--- config.mk ---
export PLATFORM = ihp-sg13g2
export DESIGN_NAME = sipo_deserializer
export DESIGN_NICKNAME = d
export VERILOG_FILES = /design/src/rtl/sipo_deserializer.sv
export SDC_FILE = /design/constraint.sdc
export NUM_CORES = 1
export LEC_CHECK = 0
export BUFFER_PORTS_ARGS = -buffer_cell sg13g2_buf_2
export CELL_PAD_IN_SITES_DETAIL_PLACEMENT = 0
export CELL_PAD_IN_SITES_GLOBAL_PLACEMENT = 1
export CORE_MARGIN = 20
export CORE_UTILIZATION = 39
export CTS_CLUSTER_SIZE = 8
export DETAILED_ROUTE_END_ITERATION = 6
export PLACE_DENSITY_LB_ADDON = 0.3
export SLEW_MARGIN = 5
export SYNTH_ARGS = -nofsm -noshare
export SYNTH_HDL_FRONTEND = slang
export SYNTH_SLANG_ARGS = --single-unit
--- constraint.sdc ---
create_clock -name clk -period 0.9 [get_ports clk]
set_clock_uncertainty 0.1 [all_clocks]
set_input_delay 0.18 -clock clk [delete_from_list [all_inputs] [get_ports clk]]
set_output_delay 0.18 -clock clk [all_outputs]
set_load 0.005 [all_outputs]
--- src/rtl/sipo_deserializer.sv ---
// Serial-in / parallel-out deserializer with optional parity bit, a single-word
// holding register with valid/ready handoff, and a sticky overrun flag.
module sipo_deserializer #(
    parameter int WIDTH     = 8,
    parameter int LSB_FIRST = 1,
    parameter int PARITY    = 0,
    localparam int CW       = $clog2(WIDTH + 2)
) (
    input  logic             clk,
    input  logic             rst_n,
    input  logic             bit_in,
    input  logic             bit_valid,
    input  logic             frame_clr,
    output logic [WIDTH-1:0] word_out,
    output logic             word_valid,
    input  logic             word_ready,
    output logic             parity_err,
    output logic             overrun,
    input  logic             overrun_clr,
    output logic [CW-1:0]    bit_count
);

    localparam int N = (PARITY == 0) ? WIDTH : WIDTH + 1;

    logic [WIDTH-1:0] shift_reg;
    logic [WIDTH-1:0] shift_next;
    logic [CW-1:0]    count_reg;
    logic [WIDTH-1:0] word_reg;
    logic             valid_reg;
    logic             perr_reg;
    logic             overrun_reg;

    logic             data_phase;
    logic             last_bit;
    logic             complete;
    logic             hold_free;
    logic [WIDTH-1:0] frame_word;
    logic             frame_perr;

    // Shift direction decides which end the newest bit enters.
    genvar gi;
    generate
        for (gi = 0; gi < WIDTH; gi++) begin : g_shift
            if (LSB_FIRST != 0) begin : g_lsb
                if (gi == WIDTH - 1) begin : g_top
                    assign shift_next[gi] = bit_in;
                end else begin : g_mid
                    assign shift_next[gi] = shift_reg[gi+1];
                end
            end else begin : g_msb
                if (gi == 0) begin : g_bot
                    assign shift_next[gi] = bit_in;
                end else begin : g_mid
                    assign shift_next[gi] = shift_reg[gi-1];
                end
            end
        end
    endgenerate

    assign data_phase = (count_reg < CW'(WIDTH));
    assign last_bit   = (count_reg == CW'(N - 1));
    assign complete   = bit_valid && !frame_clr && last_bit;
    assign hold_free  = !valid_reg || word_ready;

    // Without parity the completing bit is still data, so take the shifted value;
    // with parity the data is already complete and bit_in is the parity bit.
    generate
        if (PARITY == 0) begin : g_nopar
            assign frame_word = shift_next;
            assign frame_perr = 1'b0;
        end else begin : g_par
            assign frame_word = shift_reg;
            assign frame_perr = (^shift_reg) ^ bit_in ^ (PARITY == 2);
        end
    endgenerate

    always_ff @(posedge clk) begin
        if (!rst_n) begin
            shift_reg   <= '0;
            count_reg   <= '0;
            word_reg    <= '0;
            valid_reg   <= 1'b0;
            perr_reg    <= 1'b0;
            overrun_reg <= 1'b0;
        end else begin
            if (frame_clr) begin
                shift_reg <= '0;
                count_reg <= '0;
            end else if (bit_valid) begin
                if (last_bit) begin
                    shift_reg <= '0;
                    count_reg <= '0;
                end else begin
                    count_reg <= count_reg + CW'(1);
                    if (data_phase) begin
                        shift_reg <= shift_next;
                    end
                end
            end

            if (complete && hold_free) begin
                word_reg  <= frame_word;
                perr_reg  <= frame_perr;
                valid_reg <= 1'b1;
            end else if (valid_reg && word_ready) begin
                valid_reg <= 1'b0;
            end

            // A dropped frame wins over a coincident clear.
            if (complete && !hold_free) begin
                overrun_reg <= 1'b1;
            end else if (overrun_clr) begin
                overrun_reg <= 1'b0;
            end
        end
    end

    assign word_out   = word_reg;
    assign word_valid = valid_reg;
    assign parity_err = perr_reg;
    assign overrun    = overrun_reg;
    assign bit_count  = count_reg;

endmodule

# Yosys cells after proc, flatten, opt, wreduce, memory -nomap -nowiden
# Index checks and enable logic that the tools add are counted.
# word_totals
inputBits	7
out_inout_bits	15
register_bits	22
# op_classes
muxes	7
bitwise_logic	1
add_sub_neg	1
eq_ne	1
magnitude_cmp	1
reduce_logical	14
# op_table
cell	n
two-way mux 8 bit	2
nonzero test 2 bit	3
logical AND 1 bit	5
adder 4 x 1 -> 4 bit (second input constant)	1
== test 4 x 3 -> 1 bit (second input constant)	1
less-than comparator 4 bit (second input constant)	1
two-way mux 1 bit	4
two-way mux 4 bit	1
zero test 1 bit	3
AND reduction 2 bit	1
OR reduction 2 bit	1
logical OR 1 bit	1
NOT 1 bit	1

# Longest topological paths before layout
# Gate-level depths: netlist of the first run.
# logic_depth
word_depth	5
depth_mapped	4

# Least setup slack after synthesis of the first run
# Ideal clock, no wire load.
# synth_path
path_kind	register -> register
start	reg count_reg[1], in the netlist bit_count[1]
end	reg word_reg[0], in the netlist word_out[0]
stages_incl_launch_ff	5
setup_slack_ns	-0.096
period_less_slack_ns	0.996
required_ns	0.678
t_arrival_ns	0.775
setup_time_ns	0.122
path_cell_list	dfrbpq_1 and4_1 and3_1 buf_8 mux2_1
# synth_between
elab_chain_len	3
# synth_rtl
item	line_no	rtl
from (decl)	27	logic [CW-1:0] count_reg;
from (signal assigned)	94	count_reg <= count_reg + CW'(1);
== test 4 x 3 -> 1 bit	61	assign last_bit = (count_reg == CW'(N - 1));
logical AND 1 bit	62	assign complete = bit_valid && !frame_clr && last_bit;
logical AND 1 bit	101	if (complete && hold_free) begin
to (signal assigned)	102	word_reg <= frame_word;
to (decl)	28	logic [WIDTH-1:0] word_reg;
# Every way passes these cells.
# A chain may end at the register's enable or synchronous reset.

# Worst setup path after layout of the first run
# layout_path
start	reg count_reg[2], in the netlist bit_count[2]
end	reg word_reg[1], in the netlist word_out[1]
# The elaborated chain is that of the path after synthesis.

==> impl_metrics.ini, run 1 <==
[yosys]
syn_avg_cell_area_um2 = 18.3
ys_ff_latch = 21
synth.cell_area_mm2 = 0.00181
synth_top_area_cell = dfrbpq_1
seq_area_frac_synth = 0.569
netlist_instances = 99
ys.flop_type = dfrbpq_1
yosysUniqueCellTypes = 20
synthTopCellsByArea = dfrbpq_1, and2_1, mux2_1
synth_warnings = 1
yosysTopAreaCellShare = 0.569

[run]
drv_cap = 0

[layout]
n_fill_cell = 264
area_growth_pct = 27.0
n_antenna_cell = 0
largest_register_ffs = 8
nets = 163
finalInstanceArea_mm2 = 0.00230
drive_gt1_frac = 0.229

[drt]
wl_per_cell_um = 17.9
num_vias = 734
vias_per_cell = 4.68
drc = 0
ant_nets = 0
drt_iter0_drc = 37
wl_um = 2820
first_pass_iters = 3

[sta]
fmax_mhz = 1050
drv_fanout = 0
tightest_slew_ps = 97.2
setup_viol = 8
slew_viol_final = 0
rsz0062_at_grt = true
timing.final.crit_share = 1.06
post-route-min-period_ps = 950
setup_tns_ps = -379
setup_ws_ps = -50.4
slew_headroom = 0.961
hold_viol_final = 0

[power_and_ir_drop]
peakVddDrop_mv = 3.94
intPower_uw = 1400
p_leak_uw = 0.135
power_frac_seq = 0.762
total_power_uw = 1650
switching_power_uw = 247
p_sw_frac = 0.150
p_clk_frac = 0.198
power_frac_comb = 0.040
p_per_area_mw_per_mm2 = 720

[global_route]
grt_pass1_wl_um = 4540
grt_pass1_vias = 794
grt_busiest_layer = Metal2
track_usage = 0.0352
antenna_found_initial = 0
overflow = 0
grt_use_metal2 = 0.0976
gr-usage-metal3 = 0.0498
grt_max_degree = 9
metal4_usage = 0

[clock_network]
clockRootBuffer = buf_2
clkTransAtPathRegs_ps = 70
insertion_delay_ps = 200
htree_num_levels = 2
numCtsBuffers = 5
cts_tree = done
tritoncts_num_sinks = 21
clockBufferDepth = 2

[critical_path]
critPathLaunchType = flop
slowest_delay_ps = 200
path_class = reg -> reg
path_cells = and4_1 -> and3_1 -> buf_8 -> mux2_1
slowest_stage = dfrbpq_2
critPathTopFamily = simple AND/OR/NAND/NOR gates
worst-path-max-fanout = 8
endpoint_kind = flop
crit_required_ps = 880
worstPathArrival_ps = 930
path_buf_inv = 1

[die]
core_area_mm2 = 0.00435
die_area_mm2 = 0.0117
die_w_um = 108
io_pins = 22
start_util = 0.416
taps = 0
die_h_um = 108
row_count = 17

[outcome]
failed_checks = setup timing
outcome = finished with violations

[placed_design]
port_buffers = 20
placed_cell_area_mm2 = 0.00223
dp_hpwl_um = 2260
routabilityCongestion = 0.510

[min_path]
hold_path_class = in -> reg
## stage by stage
step	std cells	hold slack, ps	worst slack (ps)	utilization
6_report	157	57.8	-50.4	0.528
3_5_place_dp	149	182	-119	0.513
2_1_floorplan	119	172	-74.9	-
4_1_cts	157	56.7	-62.9	0.527
5_1_grt	157	67.5	-97.3	0.528
3_3_place_gp	149	184	-102	0.513
## cell families after synthesis
group,after synthesis,share of synthesized area
AOI/OAI and AO/OA,9,0.0452
buffers and inverters,8,0.0402
DFF,21,0.569
muxes,8,0.0803
xor gates and xnor gates,3,0.0241
and+or+nand+nor,48,0.233
other,2,0.00803
## synth_stat cells, drive strengths merged, types with 2 or more instances
library cell / n
a21oi: 9
buf: 6
nand2b: 4
mux2: 8
nor2b: 2
nor2: 5
dfrbpq: 21
and2: 16
inv: 2
xor2: 2
nand2: 8
nand3: 10
## power by group through the flow
stage	logic, uW	registers (uW)	clock network, uW
finish	65.7	1260	327
global route	73.5	1260	370
CTS	64.4	1260	335
detailed placement	64.3	1280	0
global placement	62.6	1280	0
floorplan	34.2	1280	0
## cell usage in the layout (no fill, tap or decap), types with 2 or more instances in the layout
| cell | netlist | final |
|---|---|---|
| a21oi_1 | 9 | 9 |
| and2_1 | 16 | 16 |
| buf_1 | 4 | 8 |
| buf_2 | 1 | 30 |
| buf_4 | 0 | 2 |
| dfrbpq_1 | 21 | 18 |
| dfrbpq_2 | 0 | 3 |
| inv_1 | 2 | 5 |
| mux2_1 | 8 | 8 |
| nand2_1 | 8 | 8 |
| nand2b_1 | 4 | 4 |
| nand3_1 | 10 | 10 |
| nor2_1 | 5 | 5 |
| nor2b_1 | 2 | 2 |
| tiehi | 1 | 21 |
| xor2_1 | 2 | 2 |
## metal layers
metal | routed length, um | part of all wire
Metal2 | 1630 | 0.58
Metal3 | 1190 | 0.42
Metal4 | 2 | 0.00071
Metal5 | 0 | 0
## worst min-delay path, stage by stage
cell,delay [ps]
buf_2,60
nand3_1,40
a21oi_1,50
## worst paths after layout
check                    start            to  slack [ps]  depth (start not counted)
setup / recovery  bit_count[2]   word_out[1]         -50                          4
hold reg to reg   shift_reg[1]  shift_reg[1]         200                          2
hold / removal          bit_in  shift_reg[7]          60                          3
setup reg to reg  bit_count[2]   word_out[1]         -50                          4
## cell type report
type / instances / area (um^2) / share of cell area
multi-input cells: 68 / 691 / 0.301
inverters: 2 / 10.9 / 0.00474
flip-flops and latches: 21 / 1030 / 0.451
tie cells: 22 / 160 / 0.0696
clock inverters: 3 / 16.3 / 0.00711
repair buffers: 36 / 337 / 0.147
clock buffers: 5 / 45.4 / 0.0198
## timing repair
item                       4_1_cts  5_1_grt
setup endpoints to repair        9       19
pin swaps                        1        6
setup buffers                    0        0
cloned                           0        0
gates resized for setup          0        2
hold buffers                     0        0
No activity file was read; power rests on OpenSTA's default activity.
==> run 2: changes to the inputs <==
- CORE_MARGIN: 20 -> not set
- SKIP_CTS_REPAIR_TIMING: not set -> 1
==> run 2 against run 1 <==
The run still ends with setup timing unresolved. Highest routed layer unchanged. Critical endpoint unchanged. Global-route usage rose by 0.48 points. Wire length fell by 3.4%. Clock-buffer cell count did not move. Critical path depth did not move. Worst setup slack got worse by 2.0 ps. Final cell count did not move. Combinational power rose by 0.9%.
==> impl_metrics.ini, run 2 (synthesized netlist as in run 1, its figures left out) <==
[die]
die_w_um = 103
io_pins = 22
core_area_mm2 = 0.00435
die_area_mm2 = 0.0106
start_util = 0.416
row_count = 17
die_h_um = 103
taps = 0

[layout]
area_growth_pct = 27.2
n_fill_cell = 271
layout_common_cells = buf_2, tiehi, dfrbpq_1
nets = 163
largest_register_ffs = 8
seqCellArea_mm2 = 0.00103
final_common_cell = buf_2
multi_input_area_um2 = 691
n_antenna_cell = 0
drive_gt1_frac = 0.242

[global_route]
grt_max_degree = 9
grt_pass1_wl_um = 4560
grt_busiest_layer = Metal2
track_usage = 0.0400
metal4_usage = 0
grt_use_metal2 = 0.0969
overflow = 0
grt_pass1_vias = 810
antenna_found_initial = 0
gr-usage-metal3 = 0.0669

[drt]
vias_per_cell = 4.58
ant_nets = 0
first_pass_iters = 4
num_vias = 719
wl_um = 2720
drt_iter0_drc = 41
wl_per_cell_um = 17.3
drc = 0

[clock_network]
cts_tree = done
insertion_delay_ps = 200
htree_num_levels = 2
tritoncts_num_sinks = 21
clkTransAtPathRegs_ps = 70
clockRootBuffer = buf_2
clockBufferDepth = 2
numCtsBuffers = 5

[critical_path]
reg2reg_from = bit_count[0]
endpoint_kind = flop
path_class = reg -> reg
crit_required_ps = 880
worstPathArrival_ps = 930
crit_start = bit_count[0]
critPathLaunchType = flop
worst-path-max-fanout = 8

[sta]
setup_ws_ps = -52.4
timing.final.crit_share = 1.06
fmax_mhz = 1050
post-route-min-period_ps = 952
hold_viol_final = 0
tightest_slew_ps = 80.2
setup_viol = 8
rsz0062_at_grt = true
slew_headroom = 0.968
drv_fanout = 0
whs_ps = 56.8
slew_viol_final = 0

[power_and_ir_drop]
p_leak_uw = 0.135
peakVddDrop_mv = 4.15
total_power_uw = 1650
p_per_area_mw_per_mm2 = 718

[run]
drv_cap = 0

[placed_design]
dp_hpwl_um = 2170
routabilityCongestion = 0.480
port_buffers = 20

[min_path]
hold_path_class = in -> reg
worstHoldStart = bit_in

[outcome]
failed_checks = setup timing
outcome = finished with violations
run 2: cell count changes in the layout (fill, tap and decap cells not counted):
cell	before	now
buf_1	8	6
buf_2	30	32
run 2: worst paths after layout:
kind             endpoint  slack (ps)  cells after the start
max           word_out[1]         -50                      4
min          shift_reg[7]          60                      3
max reg2reg   word_out[1]         -50                      4
min reg2reg  shift_reg[1]         200                      2
run 2: stage by stage:
stage	cell area [um^2]	utilization	setup WS [ps]	std cells	setup TNS [ps]
finish	2300	0.529	-52.4	157	-369
global route	2300	0.529	-110	157	-820
CTS	2290	0.527	-74.9	157	-542
detailed placement	2230	0.513	-116	149	-1260
global placement	2230	0.513	-104	149	-1100
floorplan	1960	-	-74.9	119	-599
run 2: final cells by class:
| class | instances | share of cell area |
|---|---|---|
| Timing Repair Buffer | 36 | 0.148 |
| Inverter | 2 | 0.00474 |
| Sequential cell | 21 | 0.450 |
| Multi-Input combinational cell | 68 | 0.301 |
| Clock inverter | 3 | 0.00710 |
| Clock buffer | 5 | 0.0197 |
| Tie cell | 22 | 0.0695 |
run 2: routing by layer:
metal	up-vias	wire length (um)
Metal2	282	1470
Metal5	-	0
Metal4	0	21
Metal1	432	-
Metal3	5	1230
run 2: worst max-delay path: stages (launching register included):
cell      delay, ps
dfrbpq_2        200
and4_1          170
and3_1          130
buf_8            90
mux2_1          150
run 2: power breakdown:
part	internal (uW)	switching [uW]	total (uW)
registers	1260	1.47	1260
logic	26.9	39.4	66.3
clock network	121	203	324
total	1410	244	1650
